[src/rtl/mem_port_if.sv]
// Bundle of the register-side and memory-side signals of mem_port.
// The slave modport is the sequencer. The master modport is whatever surrounds it: the CPU
// register buses together with the external memory.
interface mem_port_if;
  // Register / CPU side
  logic        REQ;
  logic        WR;
  logic        POST_ID;
  logic        POST_INC;
  logic [15:0] ADDR;
  logic [15:0] WDATA;
  logic        BUSY;
  logic        DONE;
  logic        ERR;
  logic [1:0]  ERR_CODE;
  logic [15:0] RDATA;
  logic        LDN;
  logic        IDN;
  logic        INC_DECN;
  // Memory side
  logic [14:0] MEM_ADDR;
  logic [15:0] MEM_WDATA;
  logic        MEM_CSN;
  logic        MEM_WEN;
  logic [15:0] MEM_RDATA;
  logic        MEM_RDY;

  modport slave (
    input  REQ, WR, POST_ID, POST_INC, ADDR, WDATA, MEM_RDATA, MEM_RDY,
    output BUSY, DONE, ERR, ERR_CODE, RDATA, LDN, IDN, INC_DECN,
    output MEM_ADDR, MEM_WDATA, MEM_CSN, MEM_WEN
  );

  modport master (
    output REQ, WR, POST_ID, POST_INC, ADDR, WDATA, MEM_RDATA, MEM_RDY,
    input  BUSY, DONE, ERR, ERR_CODE, RDATA, LDN, IDN, INC_DECN,
    input  MEM_ADDR, MEM_WDATA, MEM_CSN, MEM_WEN
  );
endinterface

[src/rtl/mem_port.sv]
// Memory access sequencer between the CPU register buses and a 16-bit external memory.
// It captures an access, runs a handshaked read or write with a wait-state timeout, and then
// issues the register-side load and inc/dec strobes. Every output is a register. Each output
// register is loaded from the next-state value, so an output changes on the same edge that
// the state does.
module mem_port #(
  // Maximum WAIT cycles before abort, 2..255
  parameter int unsigned TIMEOUT_CYC = 64
) (
  input  logic     CLK,
  input  logic     RESET,
  mem_port_if.slave bus
);

  localparam logic [2:0] StIdle     = 3'd0;
  localparam logic [2:0] StSetup    = 3'd1;
  localparam logic [2:0] StWait     = 3'd2;
  localparam logic [2:0] StComplete = 3'd3;
  localparam logic [2:0] StFault    = 3'd4;

  localparam logic [1:0] CodeNone       = 2'b00;
  localparam logic [1:0] CodeMisaligned = 2'b01;
  localparam logic [1:0] CodeTimeout    = 2'b10;

  // The counter value seen during the last permitted WAIT cycle
  localparam logic [7:0] WaitLast = 8'(TIMEOUT_CYC - 1);

  logic [2:0]  state_q, state_d;
  logic [7:0]  cnt_q, cnt_d;
  logic        accept;
  logic        wr_q, wr_d;
  logic        post_id_q, post_id_d;
  logic        post_inc_q, post_inc_d;
  logic        mem_active_d;

  logic        busy_q;
  logic        done_q;
  logic        err_q;
  logic [1:0]  err_code_q;
  logic [15:0] rdata_q;
  logic        ldn_q;
  logic        idn_q;
  logic [14:0] mem_addr_q;
  logic [15:0] mem_wdata_q;
  logic        mem_csn_q;
  logic        mem_wen_q;

  // Sequencer next state and wait-state counter
  always_comb begin
    state_d = state_q;
    cnt_d   = cnt_q;
    accept  = 1'b0;
    case (state_q)
      StIdle: begin
        if (bus.REQ) begin
          accept  = 1'b1;
          state_d = bus.ADDR[0] ? StFault : StSetup;
        end
      end
      StSetup: begin
        cnt_d   = '0;
        state_d = StWait;
      end
      StWait: begin
        // A ready in the final permitted cycle still completes the access
        if (bus.MEM_RDY) begin
          state_d = StComplete;
        end else if (cnt_q == WaitLast) begin
          state_d = StFault;
        end else begin
          cnt_d = cnt_q + 8'd1;
        end
      end
      StComplete: state_d = StIdle;
      StFault:    state_d = StIdle;
      default:    state_d = StIdle;
    endcase
  end

  // The request attributes are captured on the edge that accepts the request
  always_comb begin
    wr_d         = accept ? bus.WR       : wr_q;
    post_id_d    = accept ? bus.POST_ID  : post_id_q;
    post_inc_d   = accept ? bus.POST_INC : post_inc_q;
    mem_active_d = (state_d == StSetup) || (state_d == StWait);
  end

  // Sequencer state and captured request attributes
  always_ff @(posedge CLK or posedge RESET) begin
    if (RESET) begin
      state_q    <= StIdle;
      cnt_q      <= '0;
      wr_q       <= 1'b0;
      post_id_q  <= 1'b0;
      post_inc_q <= 1'b1;
    end else begin
      state_q    <= state_d;
      cnt_q      <= cnt_d;
      wr_q       <= wr_d;
      post_id_q  <= post_id_d;
      post_inc_q <= post_inc_d;
    end
  end

  // Registered strobes, memory controls and status, derived from the next state
  always_ff @(posedge CLK or posedge RESET) begin
    if (RESET) begin
      busy_q      <= 1'b0;
      done_q      <= 1'b0;
      err_q       <= 1'b0;
      ldn_q       <= 1'b1;
      idn_q       <= 1'b1;
      mem_csn_q   <= 1'b1;
      mem_wen_q   <= 1'b1;
    end else begin
      busy_q    <= (state_d != StIdle);
      done_q    <= (state_d == StComplete);
      err_q     <= (state_d == StFault);
      ldn_q     <= !((state_d == StComplete) && !wr_d);
      idn_q     <= !((state_d == StComplete) && post_id_d);
      mem_csn_q <= !mem_active_d;
      mem_wen_q <= !(mem_active_d && wr_d);
    end
  end

  // Error code: cleared by an accepted request and set when an access aborts
  always_ff @(posedge CLK or posedge RESET) begin
    if (RESET) begin
      err_code_q <= CodeNone;
    end else if (accept) begin
      err_code_q <= bus.ADDR[0] ? CodeMisaligned : CodeNone;
    end else if ((state_q == StWait) && (state_d == StFault)) begin
      err_code_q <= CodeTimeout;
    end
  end

  // Memory address and write data are loaded only for aligned accesses and then held
  always_ff @(posedge CLK or posedge RESET) begin
    if (RESET) begin
      mem_addr_q  <= '0;
      mem_wdata_q <= '0;
    end else if (accept && !bus.ADDR[0]) begin
      mem_addr_q  <= bus.ADDR[15:1];
      mem_wdata_q <= bus.WDATA;
    end
  end

  // Read data register: loaded from memory on the ready edge of a read, otherwise held
  always_ff @(posedge CLK or posedge RESET) begin
    if (RESET) begin
      rdata_q <= '0;
    end else if ((state_q == StWait) && bus.MEM_RDY && !wr_q) begin
      rdata_q <= bus.MEM_RDATA;
    end
  end

  assign bus.BUSY      = busy_q;
  assign bus.DONE      = done_q;
  assign bus.ERR       = err_q;
  assign bus.ERR_CODE  = err_code_q;
  assign bus.RDATA     = rdata_q;
  assign bus.LDN       = ldn_q;
  assign bus.IDN       = idn_q;
  assign bus.INC_DECN  = post_inc_q;
  assign bus.MEM_ADDR  = mem_addr_q;
  assign bus.MEM_WDATA = mem_wdata_q;
  assign bus.MEM_CSN   = mem_csn_q;
  assign bus.MEM_WEN   = mem_wen_q;

endmodule
[src/flat_wrapper.sv]
// flat-port wrapper written by rule: the top's interface ports become plain ports
module mem_port_flat 
#(
                                             
  parameter int unsigned TIMEOUT_CYC = 64
)
  (CLK, RESET, bus_REQ, bus_WR, bus_POST_ID, bus_POST_INC, bus_ADDR, bus_WDATA, bus_MEM_RDATA, bus_MEM_RDY, bus_BUSY, bus_DONE, bus_ERR, bus_ERR_CODE, bus_RDATA, bus_LDN, bus_IDN, bus_INC_DECN, bus_MEM_ADDR, bus_MEM_WDATA, bus_MEM_CSN, bus_MEM_WEN);
  mem_port_if bus_i ();
  input  logic CLK;
  input  logic RESET;
  input wire logic [$bits(bus_i.REQ)-1:0] bus_REQ;
  input wire logic [$bits(bus_i.WR)-1:0] bus_WR;
  input wire logic [$bits(bus_i.POST_ID)-1:0] bus_POST_ID;
  input wire logic [$bits(bus_i.POST_INC)-1:0] bus_POST_INC;
  input wire logic [$bits(bus_i.ADDR)-1:0] bus_ADDR;
  input wire logic [$bits(bus_i.WDATA)-1:0] bus_WDATA;
  input wire logic [$bits(bus_i.MEM_RDATA)-1:0] bus_MEM_RDATA;
  input wire logic [$bits(bus_i.MEM_RDY)-1:0] bus_MEM_RDY;
  output wire logic [$bits(bus_i.BUSY)-1:0] bus_BUSY;
  output wire logic [$bits(bus_i.DONE)-1:0] bus_DONE;
  output wire logic [$bits(bus_i.ERR)-1:0] bus_ERR;
  output wire logic [$bits(bus_i.ERR_CODE)-1:0] bus_ERR_CODE;
  output wire logic [$bits(bus_i.RDATA)-1:0] bus_RDATA;
  output wire logic [$bits(bus_i.LDN)-1:0] bus_LDN;
  output wire logic [$bits(bus_i.IDN)-1:0] bus_IDN;
  output wire logic [$bits(bus_i.INC_DECN)-1:0] bus_INC_DECN;
  output wire logic [$bits(bus_i.MEM_ADDR)-1:0] bus_MEM_ADDR;
  output wire logic [$bits(bus_i.MEM_WDATA)-1:0] bus_MEM_WDATA;
  output wire logic [$bits(bus_i.MEM_CSN)-1:0] bus_MEM_CSN;
  output wire logic [$bits(bus_i.MEM_WEN)-1:0] bus_MEM_WEN;
  assign bus_i.REQ = bus_REQ;
  assign bus_i.WR = bus_WR;
  assign bus_i.POST_ID = bus_POST_ID;
  assign bus_i.POST_INC = bus_POST_INC;
  assign bus_i.ADDR = bus_ADDR;
  assign bus_i.WDATA = bus_WDATA;
  assign bus_i.MEM_RDATA = bus_MEM_RDATA;
  assign bus_i.MEM_RDY = bus_MEM_RDY;
  assign bus_BUSY = bus_i.BUSY;
  assign bus_DONE = bus_i.DONE;
  assign bus_ERR = bus_i.ERR;
  assign bus_ERR_CODE = bus_i.ERR_CODE;
  assign bus_RDATA = bus_i.RDATA;
  assign bus_LDN = bus_i.LDN;
  assign bus_IDN = bus_i.IDN;
  assign bus_INC_DECN = bus_i.INC_DECN;
  assign bus_MEM_ADDR = bus_i.MEM_ADDR;
  assign bus_MEM_WDATA = bus_i.MEM_WDATA;
  assign bus_MEM_CSN = bus_i.MEM_CSN;
  assign bus_MEM_WEN = bus_i.MEM_WEN;
  mem_port #(.TIMEOUT_CYC(TIMEOUT_CYC)) u_core (.CLK(CLK), .RESET(RESET), .bus(bus_i));
endmodule
[config.mk]
export PLATFORM = asap7
export DESIGN_NAME = mem_port_flat
export DESIGN_NICKNAME = d
export VERILOG_FILES = /design/src/rtl/mem_port_if.sv /design/src/rtl/mem_port.sv /design/src/flat_wrapper.sv
export SDC_FILE = /design/constraint.sdc
export NUM_CORES = 1
export LEC_CHECK = 0
export BUFFER_PORTS_ARGS = -buffer_cell BUFx2_ASAP7_75t_R
export CAP_MARGIN = 10
export CORE_ASPECT_RATIO = 1.2
export CORE_MARGIN = 1
export CORE_UTILIZATION = 56
export CORNER = TC
export CTS_CLUSTER_DIAMETER = 40
export DETAILED_ROUTE_END_ITERATION = 10
export PLACE_DENSITY = 0.86
export SETUP_SLACK_MARGIN = 30.0
export SYNTH_ARGS = -nofsm -noshare
export SYNTH_HDL_FRONTEND = slang
export SYNTH_SLANG_ARGS = --single-unit
export TNS_END_PERCENT = 10
[constraint.sdc]
# times in ps, capacitances in fF
create_clock -name CLK -period 665 [get_ports CLK]
set_clock_uncertainty 20 [all_clocks]
set_input_delay 33.25 -clock CLK [delete_from_list [all_inputs] [get_ports CLK]]
set_output_delay 33.25 -clock CLK [all_outputs]
set_load 2 [all_outputs]
---- After elaboration in Yosys (flattened, before gate mapping) ----
Index checks and enable logic that the tools add are counted.
storage, ports and cells
  register bits after elaboration ......... 70
  input port bits ......................... 55
  output and inout port bits .............. 57
  word-level logic and storage cells ...... 61
operators by class
  add/subtract/negate cells ............... 1
  equal/unequal tests ..................... 9
  muxes and demuxes ....................... 15
  reductions and logical operators ........ 20
operators by type and width
  operator                                                               count
  8-bit two-way mux                                                      2
  8-bit case mux with 2 select lines                                     1
  3-bit two-way mux                                                      4
  3-bit by 2-bit equality test with 1-bit output, second input constant  3
  3-bit case mux with 3 select lines                                     1
  8-bit by 1-bit adder with 8-bit output, second input constant          1
  8-bit by 6-bit equality test with 1-bit output, second input constant  1
  1-bit logical AND                                                      7
  1-bit logical NOT                                                      7
  3-bit by 1-bit equality test with 1-bit output, second input constant  2
  1-bit two-way mux                                                      5
  2-bit two-way mux                                                      2
  2-bit != test, second input constant                                   2
  2-bit nonzero test                                                     2
  3-bit equality test, second input constant                             1
  3-bit logical NOT                                                      1
  3-bit AND reduction                                                    1
  3-bit nonzero test                                                     1
  1-bit logical OR                                                       1

---- Depth between registers and ports, before layout ----
Gate-level depths: netlist of the first run.
  depth after elaboration ................. 8
  depth in mapped cells ................... 6
  gate-level depth less buffers ........... 4

---- Worst setup path before layout of the first run ----
Ideal clock, no wire load.
  kind .................................... flip-flop to flip-flop
  start ................................... register u_core.cnt_q[0]
  end ..................................... register u_core.cnt_q[2]
  setup time .............................. 21.5 ps
  arrival time ............................ 247.0 ps
  required time ........................... 623.5 ps
  setup slack ............................. 376.5 ps
  cell stages (with the launch flop) ...... 6
  buffers on the path ..................... 1
  clock period less this slack ............ 288.5 ps
  cell sequence ........................... DFFASRHQNx1 > OR4x1 > BUFx6f > OR3x2 > AOI21x1 > AO32x2
between the ends
  word-level cells in the longest chain between the ends .. 4
  elaborated cells between the ends (all ways) .. 7
  classes of those cells .................. add/sub: 1; eq/ne: 2; mux: 3; reduce/logical: 1
ends and longest elaborated chain
  item                                    RTL line        source
  start: declaration                      mem_port.sv:29  logic [7:0] cnt_q, cnt_d;
  start signal: assignment                mem_port.sv:98  cnt_q <= cnt_d;
  8-bit by 1-bit adder with 8-bit output  mem_port.sv:71  cnt_d = cnt_q + 8'd1;
  8-bit two-way mux                       mem_port.sv:68  end else if (cnt_q == WaitLast) begin
  8-bit two-way mux                       mem_port.sv:66  if (bus.MEM_RDY) begin
  8-bit case mux with 2 select lines      mem_port.sv:53  case (state_q)
Parallel ways exist; a longest one is shown, timed or not. The select of a mux whose other input is x is not followed.
A chain may end at the register's enable or synchronous reset.

---- Final worst setup path of the first run ----
  start ................................... register u_core.state_q[1]
  end ..................................... register u_core.state_q[0]
between the ends
  word-level cells in the longest chain between the ends .. 2
  elaborated cells between the ends (all ways) .. 4
  classes of those cells .................. eq/ne: 2; mux: 1; reduce/logical: 1
ends and longest elaborated chain
  item                                                                          RTL line        source
  start: declaration                                                            mem_port.sv:28  logic [2:0] state_q, state_d;
  start signal: assignment                                                      mem_port.sv:91  state_q <= StIdle;
  start signal: assignment                                                      mem_port.sv:97  state_q <= state_d;
  3-bit by 2-bit equality test with 1-bit output, or another cell as far along  mem_port.sv:53
  3-bit case mux with 3 select lines (*)                                        mem_port.sv:53
  named net u_core.state_d[0]                                                   mem_port.sv:28
Mark *: on every way through the listed nets, which the timed path passes. The rest lies on a longest branch.

==> run_results.csv, run 1 <==
group,metric,value,unit
run_status,outcome,"complete, no violations",
clock_tree,clk_pin_slew,33,ps
clock_tree,insertion_delay,64,ps
power,leakage,48.5,nW
floorplan,start_util,0.575,
place,hpwl,695,µm
routing,wl_per_cell,2.09,µm
final_layout,nNetsFinal,698,
clock_tree,cts_tree,"done",
global_route,gr-total-overflow,0,
critical_path,path_cells,"AND4x1, BUFx3, NAND2x1, INVx1, OR2x2",
synth,ys_async_sr_fraction,1.00,
clock_tree,clk_path_buf_depth,2,
final_layout,layout-drive-gt1-share,0.538,
timing,final-max-slew-violation-count,0,
clock_tree,numClockSinks,69,
critical_path,cp_slowest_cell,"NAND2x1",
synth,synthesis.area,45.9,µm²
timing,min_period,425,ps
critical_path,crit_path_start,"u_core.state_q[1]",
final_layout,syn_to_final_growth,53.7,%
critical_path,crit_fanout,43,
final_layout,final_area,70.5,µm²
timing,min_period_over_period,0.640,
clock_tree,root_buffer,"BUFx2",
global_route,grt_pass1_wl,1.94,mm
critical_path,critPathKind,"reg -> reg",
synth,yosysSeqAreaShare,0.570,
final_layout,mostFrequentLayoutCells,"BUFx2, INVx1, DFFASRHQNx1, TIEHIx1, OA21x2",
clock_tree,h-tree-depth,3,
routing,drc,0,
final_layout,antenna_cells,0,
routing,num_vias,4621,
floorplan,die_w,10.3,µm
routing,wirelength,1.50,mm
timing,finalSetupTns,0,ps
critical_path,critical_path_arrival,452,ps
floorplan,die_area,122,µm²
place,placed_cell_area,57.9,µm²
timing,setup_viol,0,
clock_tree,cts_setup_buffers,0,
job,drv_cap,0,
synth,syn_inst,314,
synth,ys.flop_type,"DFFASRHQNx1",
worst_hold_path,hp-class,"in -> async",
power,p_per_area,9040,nW/µm²
critical_path,critPathMaxStageDelay,109,ps
global_route,grt_pass1_vias,4045,
synth,yosys_warnings,1,
timing,timing.fmax,2.35,GHz
routing,drtAntennaViolNets,0,
floorplan,core,79.8,µm²
timing,grt_setup_unrepaired,"no",
routing,drt_first_iter_violations,110,
critical_path,worst_setup_path_start_kind,"flop",
floorplan,chipHeight,11.9,µm
global_route,grt_max_degree,44,
routing,dr.pass1.iters,4,
critical_path,worstReg2RegStart,"u_core.state_q[1]",
clock_tree,cts_resized,0,
clock_tree,hold_buffers,115,
synth,postSynthAreaPerCell,0.146,µm²
place,portBuffers,111,
timing,tightest_slew,265,ps
synth,yosysUniqueCellTypes,27,
floorplan,rows,36,
power,ir_drop,2.86,mV
clock_tree,cts-buffers-inserted,9,
global_route,grt_use_total,0.126,
critical_path,endpoint_kind,"flop",
timing,maxSlewHeadroom,0.171,
place,gp_congestion,0.521,
timing,final-hold-violation-count,0,
final_layout,layout_commonest_cell,"BUFx2",
floorplan,ios,112,
synth,synth-seq-cells,69,
routing,via_per_inst,6.43,
critical_path,cp.required,692,ps
-- through the flow --
stage / setup slack (ps) / power (W) / hold slack (ps) / utilization / instances
floorplan: 341 / 0.000429 / 22.0 / - / 382
global placement: 274 / 0.000495 / 39.1 / 0.726 / 550
detailed placement: 270 / 0.000500 / 40.1 / 0.726 / 550
CTS: 263 / 0.000605 / -30.6 / 0.848 / 680
global route: 233 / 0.000651 / 1.98 / 0.884 / 719
finish: 240 / 0.000637 / 4.63 / 0.884 / 719
-- metal layers --
metal  wire length (µm)  vias up  GRT usage
M7                    0        -          0
M6                    0        0          0
M5                   99        0     0.0482
M4                  201       99     0.0382
M3                  840      577      0.303
M2                  363     2363      0.222
M1                    -     1582          -
-- sequential cells by signal (all words and copies together), names as in the netlist, 2 cells and up --
| name | count |
|---|---|
| u_core.bus.MEM_ADDR | 15 |
| u_core.bus.RDATA | 16 |
| u_core.bus.MEM_WDATA | 16 |
| u_core.state_q | 2 |
| u_core.cnt_q | 8 |
| u_core.bus.ERR_CODE | 2 |
-- path summary, 6_finish.rpt --
path	endpoint	slack, ps	depth (start not counted)
max	u_core.state_q[0]	240	5
min	u_core.bus.RDATA[2]	5	4
max reg2reg	u_core.state_q[0]	240	5
min reg2reg	u_core.bus.ERR_CODE[1]	39	1
max in group asynchronous	u_core.bus.INC_DECN	449	5
min in group CLK	u_core.post_id_q	7	4
-- Yosys cell counts, drive strengths merged, types with 4 or more instances --
| cell | count | area [µm²] |
|---|---|---|
| AO21 | 35 | 3.06 |
| INV | 72 | 3.15 |
| OA21 | 48 | 4.90 |
| AND3 | 4 | 0.350 |
| OR3 | 6 | 0.539 |
| NOR2 | 9 | 0.787 |
| NAND2 | 22 | 1.92 |
| DFFASRHQN | 69 | 26.2 |
| BUF | 18 | 1.39 |
| AND2 | 5 | 0.437 |
-- cell families after synthesis --
group / count (synthesis) / share of synthesized area
buf+inv: 90 / 0.0989
compound gates: 98 / 0.218
simple gates: 56 / 0.112
flops: 69 / 0.570
other cells: 1 / 0.000954
-- power by group --
part           switching (W)  internal, W
logic               0.000160     0.000172
registers          0.0000320     0.000198
clock network      0.0000449    0.0000294
total               0.000237     0.000400
-- worst max-delay path, delay by kind of cell (launching register included) --
family,cells,cell delay [ps]
DFF,1,81
and+or+nand+nor,3,183
buffers and inverters,2,115
-- area by class of cell --
class	instances	area [µm²]
Multi-Input combinational cell	154	15.1
Tie cell	69	3.02
Clock inverter	3	0.219
Inverter	72	3.16
Fill cell	222	9.27
Timing Repair Buffer	268	19.6
Tap cell	72	2.10
Clock buffer	12	1.14
Sequential cell	69	26.2
Power figures use the tool's default switching activity.
==> run 2, diff against run 1 <==
--- a/config.mk
+++ b/config.mk
@@ -5,15 +5,16 @@
 export SDC_FILE = /design/constraint.sdc
 export NUM_CORES = 1
 export LEC_CHECK = 0
+export ABC_AREA = 1
 export BUFFER_PORTS_ARGS = -buffer_cell BUFx2_ASAP7_75t_R
 export CAP_MARGIN = 10
 export CORE_ASPECT_RATIO = 1.2
 export CORE_MARGIN = 1
-export CORE_UTILIZATION = 56
+export CORE_UTILIZATION = 53
 export CORNER = TC
 export CTS_CLUSTER_DIAMETER = 40
 export DETAILED_ROUTE_END_ITERATION = 10
-export PLACE_DENSITY = 0.86
+export PLACE_DENSITY = 0.82
 export SETUP_SLACK_MARGIN = 30.0
 export SYNTH_ARGS = -nofsm -noshare
 export SYNTH_HDL_FRONTEND = slang
==> constraint.sdc (replaced) <==
# times in ps, capacitances in fF
create_clock -name CLK -period 400 [get_ports CLK]
set_clock_uncertainty 20 [all_clocks]
set_input_delay 20 -clock CLK [delete_from_list [all_inputs] [get_ports CLK]]
set_output_delay 20 -clock CLK [all_outputs]
set_load 2 [all_outputs]
==> run 2 against run 1 <==
  * Largest cell class unchanged
  * Clock-buffer cell count up 1
  * Cell count up 6.0%
  * Via count down 10%
  * Utilization down 4.8 points
  * Sequential share of layout area down 1.8 points
  * Global-route usage down 2.1 points
  * Setup slack worse by 190 ps
  * Flip-flop and latch count unchanged
  * Maximum frequency up 20%
  * First-iteration DRC count down 14%
  * Combinational power up 72%
  * Synthesized cell count up 3.2%
==> run_results.csv, run 2 <==
group,metric,value,unit
job,drv_cap,0,
critical_path,worst_setup_path_start_kind,"flop",
critical_path,path_buf_inv,1,
synth,yosys_warnings,1,
timing,final-hold-violation-count,0,
routing,num_vias,4151,
place,portBuffers,111,
power,power_frac_clock,0.108,
clock_tree,cts_tree,"done",
critical_path,cp.required,426,ps
run_status,outcome,"complete, no violations",
synth,synthesis.area,47.9,µm²
critical_path,endpoint_kind,"flop",
final_layout,regArea,26.2,µm²
power,ir_drop,4.80,mV
place,gp_congestion,0.553,
global_route,grt_pass1_vias,3946,
timing,setup_viol,0,
floorplan,die_w,10.7,µm
final_layout,multiInputGateArea,16.7,µm²
clock_tree,insertion_delay,63,ps
worst_hold_path,hp-class,"in -> reg",
synth,synth-seq-cells,69,
timing,min_period,353,ps
synth,yosysTopAreaCell,"DFFASRHQNx1",
power,p_sw,0.000412,W
clock_tree,root_buffer,"BUFx2",
synth,ys.flop_type,"DFFASRHQNx1",
synth,yosysSeqAreaShare,0.547,
synth,synth_area_leaders,"DFFASRHQNx1, NOR2x1, INVx1",
timing,finalSetupTns,0,ps
routing,dr.pass1.iters,3,
final_layout,fill_cells,332,
critical_path,critPathKind,"reg -> reg",
timing,min_period_over_period,0.884,
critical_path,cp_slowest_cell,"DFFASRHQNx1",
place,placed_cell_area,59.8,µm²
final_layout,mostFrequentLayoutCells,"BUFx2, INVx1, DFFASRHQNx1, TIEHIx1, NOR2x1",
routing,wirelength,1.18,mm
clock_tree,numClockSinks,69,
synth,ys_async_sr_fraction,1.00,
final_layout,syn_to_final_growth,54.9,%
floorplan,rows,38,
floorplan,core,88.6,µm²
final_layout,layout_commonest_cell,"BUFx2",
synth,postSynthAreaPerCell,0.148,µm²
timing,timing.fmax,2.83,GHz
floorplan,ios,112,
power,leakage,49.8,nW
clock_tree,cts-buffers-inserted,9,
synth,syn_inst,324,
routing,drc,0,
timing,final-max-slew-violation-count,0,
power,intPower,0.000665,W
power,p_per_area,14500,nW/µm²
routing,via_per_inst,5.45,
final_layout,final_area,74.1,µm²
synth,yosysUniqueCellTypes,25,
clock_tree,h-tree-depth,3,
timing,maxSlewHeadroom,0.336,
critical_path,path_cells,"NAND2x2, NOR2x2, NAND2x2, NOR2x2, NOR2x1, AO21x1, BUFx2",
global_route,grt_max_degree,66,
critical_path,critical_path_arrival,380,ps
global_route,gr-total-overflow,0,
power,p_comb_frac,0.531,
critical_path,crit_fanout,33,
critical_path,path_delay_family,"simple AND/OR/NAND/NOR gates",
synth,synthTopCellsByCount,"INVx1, DFFASRHQNx1, NOR2x1",
routing,wl_per_cell,1.54,µm
clock_tree,cts_resized,0,
final_layout,antenna_cells,0,
floorplan,chipHeight,12.4,µm
timing,tightest_slew,212,ps
synth,synth_most_common_cell,"INVx1",
final_layout,final_cells,762,
critical_path,critPathMaxStageDelay,79,ps
floorplan,die_area,132,µm²
global_route,grt_pass1_wl,1.76,mm
clock_tree,clk_pin_slew,33,ps
routing,drtAntennaViolNets,0,
power,seq_power_share,0.361,
global_route,grt_use_total,0.105,
floorplan,start_util,0.540,
place,hpwl,694,µm
synth,synth_top_area_share,0.547,
final_layout,nNetsFinal,738,
timing,grt_setup_unrepaired,"no",
final_layout,layout-drive-gt1-share,0.501,
place,placed_cells,570,
routing,drt_first_iter_violations,95,
clock_tree,clk_path_buf_depth,2,
power,switching_share,0.383,
-- run 2: cell count changes after synthesis, moves of 8 or more --
cell | previous run | this run
NAND2x1 | 22 | 14
OA21x2 | 48 | 1
OAI21x1 | 2 | 19
AO21x2 | 0 | 20
NOR2x1 | 9 | 58
BUFx2 | 17 | 1
-- run 2: path summary, 6_finish.rpt --
check / from / cells past startpoint / to / slack [ps]
min in group asynchronous: RESET / 4 / u_core.bus.MEM_ADDR[2] / 9
worst max register to register: u_core.state_q[0] / 7 / u_core.bus.RDATA[8] / 47
worst max-delay path: u_core.state_q[0] / 7 / u_core.bus.RDATA[8] / 47
worst min-delay path: bus_REQ / 7 / u_core.bus.BUSY / 5
worst min register to register: u_core.cnt_q[5] / 1 / u_core.cnt_q[5] / 39
max in group asynchronous: RESET / 5 / u_core.bus.MEM_WDATA[2] / 230
-- run 2: cells by family (layout without fill, tap and decap cells) --
family	after synthesis	after routing	synth area share
flip-flops	69	69	0.547
XOR/XNOR	4	4	0.0134
other	1	69	0.000914
buffers and inverters	87	381	0.104
AND/OR/NAND/NOR	88	88	0.179
AO/OA/AOI/OAI	75	75	0.157
-- run 2: worst reg2reg max path, stage by stage, from the launching register on --
cell and delay [ps]:
DFFASRHQNx1 79, NAND2x2 26, NOR2x2 35, NAND2x2 37, NOR2x2 60, NOR2x1 40
AO21x1 22, BUFx2 19
-- run 2: stage by stage --
| stage | utilization | hold WS (ps) | total power (W) | setup WS, ps |
|---|---|---|---|---|
| 6_report | 0.836 | 5.38 | 0.00108 | 46.5 |
| 4_1_cts | 0.788 | -45.9 | 0.00104 | 58.1 |
| 3_5_place_dp | 0.675 | 25.0 | 0.000842 | 78.8 |
| 3_3_place_gp | 0.675 | 24.7 | 0.000832 | 92.9 |
| 5_1_grt | 0.836 | -0.0701 | 0.00112 | 39.7 |
| 2_1_floorplan | - | 7.03 | 0.000729 | 89.0 |
-- run 2: what timing repair did --
action                                  CTS  global route
endpoints found under the setup margin    0             0
setup buffers                             0             0
hold buffers                            120            58
endpoints found under the hold margin   105            82
-- run 2: final cells by class --
type                       instances  share of cell area
clock buffer                      13              0.0169
clock inverter                     1            0.000983
inverter                          75              0.0448
multi-input combinational        167               0.225
sequential                        69               0.353
tap                               76              0.0299
tie                               69              0.0407
timing repair buffer             292               0.289
-- run 2: power groups by stage --
stage	logic, W	clock network [W]	registers [W]
6_report	0.000572	0.000116	0.000389
5_1_grt	0.000597	0.000124	0.000394
4_1_cts	0.000534	0.000117	0.000386
3_5_place_dp	0.000449	0	0.000392
3_3_place_gp	0.000442	0	0.000390
2_1_floorplan	0.000344	0	0.000384
-- run 2: per-layer routing --
layer,GRT usage,routed length (µm)
M2,0.196,340
M3,0.235,662
M4,0.0292,97
M5,0.0542,75
M6,0,0
M7,0,0
==> run 3, diff against run 2 <==
--- a/config.mk
+++ b/config.mk
@@ -10,11 +10,12 @@
 export CAP_MARGIN = 10
 export CORE_ASPECT_RATIO = 1.2
 export CORE_MARGIN = 1
-export CORE_UTILIZATION = 53
+export CORE_UTILIZATION = 45
 export CORNER = TC
 export CTS_CLUSTER_DIAMETER = 40
 export DETAILED_ROUTE_END_ITERATION = 10
-export PLACE_DENSITY = 0.82
+export PLACE_DENSITY = 0.72
+export RECOVER_POWER = 100
 export SETUP_SLACK_MARGIN = 30.0
 export SYNTH_ARGS = -nofsm -noshare
 export SYNTH_HDL_FRONTEND = slang
==> run 3 against run 2 <==
  * The flow now finishes with violations (max-slew violations)
  * Flip-flop and latch count is the same
  * First-iteration DRC count shrank 32%
  * Final area shrank 0.89%
  * Via count shrank 5.3%
  * Maximum frequency shrank 2.5%
  * Non-clock buffer count shrank 16
  * Worst hold slack gained 0.45 ps
  * Global-route usage shrank 2.0 points
  * Cell count shrank 1.0%
  * Clock power grew 34%
==> run_results.csv, run 3 (synthesized netlist as in run 2, its figures left out) <==
group,metric,value,unit
run_status,outcome,"finished, violations left",
run_status,violations,"max-slew violations",
floorplan,core,103,µm²
power,switching_share,0.368,
timing,final-max-slew-violation-count,40,
clock_tree,root_buffer,"BUFx4",
final_layout,mostFrequentLayoutCells,"BUFx2, INVx1, DFFASRHQNx1, TIEHIx1, NOR2x1",
final_layout,syn_to_final_growth,53.5,%
routing,num_vias,3932,
timing,min_period,363,ps
final_layout,final_cells,754,
routing,drc,0,
floorplan,rows,41,
power,p_per_area,15000,nW/µm²
timing,grt_setup_unrepaired,"no",
global_route,grt_max_degree,40,
floorplan,ios,112,
routing,wl_per_cell,1.42,µm
critical_path,cp.required,426,ps
worst_hold_path,hp-class,"in -> reg",
place,pre_cts_ws,81.6,ps
critical_path,crit_fanout,33,
clock_tree,cts_tree,"done",
clock_tree,h-tree-depth,3,
critical_path,critical_path_arrival,389,ps
critical_path,path_buf_inv,1,
place,placed_cells,577,
timing,setup_ws,37.5,ps
job,drv_cap,0,
final_layout,layout_commonest_cell,"BUFx2",
clock_tree,clk_path_buf_depth,2,
clock_tree,cts-buffers-inserted,9,
power,seq_power_share,0.351,
floorplan,start_util,0.463,
floorplan,chipHeight,13.3,µm
critical_path,critPathMaxStageDelay,75,ps
routing,drt_first_iter_violations,65,
global_route,gr-total-overflow,0,
timing,finalSetupTns,0,ps
critical_path,critPathKind,"reg -> reg",
power,power_frac_clock,0.142,
final_layout,layout-drive-gt1-share,0.484,
clock_tree,insertion_delay,62,ps
final_layout,antenna_cells,0,
routing,via_per_inst,5.21,
place,hpwl,704,µm
timing,timing.fmax,2.76,GHz
timing,tightest_slew,334,ps
clock_tree,numClockSinks,69,
power,intPower,0.000695,W
critical_path,path_common_cell,"NOR2x2",
critical_path,cp_slowest_cell,"DFFASRHQNx1",
global_route,grt_pass1_vias,3882,
floorplan,die_w,11.4,µm
power,p_sw,0.000405,W
critical_path,path_delay_family,"simple AND/OR/NAND/NOR gates",
timing,min_period_over_period,0.906,
critical_path,r2r_slack,37,ps
routing,dr.pass1.iters,4,
power,p_comb_frac,0.507,
place,gp_congestion,0.527,
power,ir_drop,5.76,mV
critical_path,endpoint_kind,"flop",
final_layout,fill_cells,491,
timing,setup_viol,0,
floorplan,die_area,152,µm²
power,leakage,49.2,nW
routing,drtAntennaViolNets,0,
final_layout,nNetsFinal,722,
global_route,grt_use_total,0.0858,
routing,wirelength,1.07,mm
clock_tree,clk_pin_slew,24,ps
critical_path,path_cells,"NAND2x2, NOR2x2, NAND2x1, NOR2x2, NOR2x1, AO21x1, BUFx2",
critical_path,worst_setup_path_start_kind,"flop",
timing,final-hold-violation-count,0,
place,portBuffers,111,
global_route,grt_pass1_wl,1.72,mm
timing,maxSlewHeadroom,-0.0451,
run 3: changes by cell type in the layout (fill, tap and decap cells not counted), moves of 2 or more:
| cell | previous run | this run |
|---|---|---|
| BUFx4 | 0 | 9 |
| BUFx2 | 299 | 276 |
| BUFx3 | 2 | 0 |
| NOR2x1 | 58 | 60 |
| NOR2x2 | 5 | 3 |
run 3: area by class of cell:
cell class,instances,area [µm²],area share
clock buffer,14,1.82,0.0248
clock inverter,2,0.146,0.00198
inverter,75,3.31,0.0450
multi-input combinational,167,16.5,0.225
sequential,69,26.2,0.356
tap,82,2.39,0.0325
tie,69,3.02,0.0411
timing repair buffer,276,20.1,0.274
run 3: final timing paths:
| path | startpoint | depth (start not counted) | end |
|---|---|---|---|
| min in group asynchronous | RESET | 4 | u_core.bus.RDATA[8] |
| min | bus_MEM_RDATA[6] | 5 | u_core.bus.RDATA[6] |
| max reg2reg | u_core.state_q[0] | 7 | u_core.bus.RDATA[4] |
| max in group asynchronous | RESET | 5 | u_core.bus.MEM_WDATA[13] |
| max | u_core.state_q[0] | 7 | u_core.bus.RDATA[4] |
| min reg2reg | u_core.bus.ERR_CODE[0] | 1 | u_core.bus.ERR_CODE[0] |
run 3: metal layers:
layer / part of all wire / routed length, µm / up-vias / GRT usage
M7: 0 / 0 / - / 0
M6: 0 / 0 / 0 / 0
M5: 0.077 / 82 / 2 / 0.0522
M4: 0.055 / 59 / 87 / 0.0181
M3: 0.53 / 568 / 212 / 0.184
M2: 0.34 / 361 / 2045 / 0.167
M1: - / - / 1586 / -
run 3: what timing repair did:
item | 4_1_cts | 5_1_grt
setup buffers | 0 | 0
resized for setup | 0 | 0
hold buffers | 120 | 41
endpoints found under the hold margin | 97 | 55
run 3: worst register-to-register path, delay by kind of cell, from the launching register on:
family	cells	stage delay, ps
simple gates	5	212
flops	1	75
compound gates	1	21
buf+inv	1	19
run 3: power groups by stage:
stage / sequential (W) / clock (W) / combinational (W)
global placement: 0.000390 / 0 / 0.000443
floorplan: 0.000384 / 0 / 0.000344
CTS: 0.000387 / 0.000158 / 0.000534
global route: 0.000392 / 0.000165 / 0.000587
detailed placement: 0.000392 / 0 / 0.000450
finish: 0.000386 / 0.000156 / 0.000558
run 3: stage by stage:
step	hold WS [ps]	utilization	power [W]	instance area, µm²
2_1_floorplan	7.03	-	0.000729	50.8
3_3_place_gp	24.7	0.580	0.000834	60.0
3_5_place_dp	25.0	0.580	0.000842	60.0
4_1_cts	-41.0	0.684	0.00108	70.7
5_1_grt	2.80	0.710	0.00114	73.5
6_report	5.83	0.710	0.00110	73.5
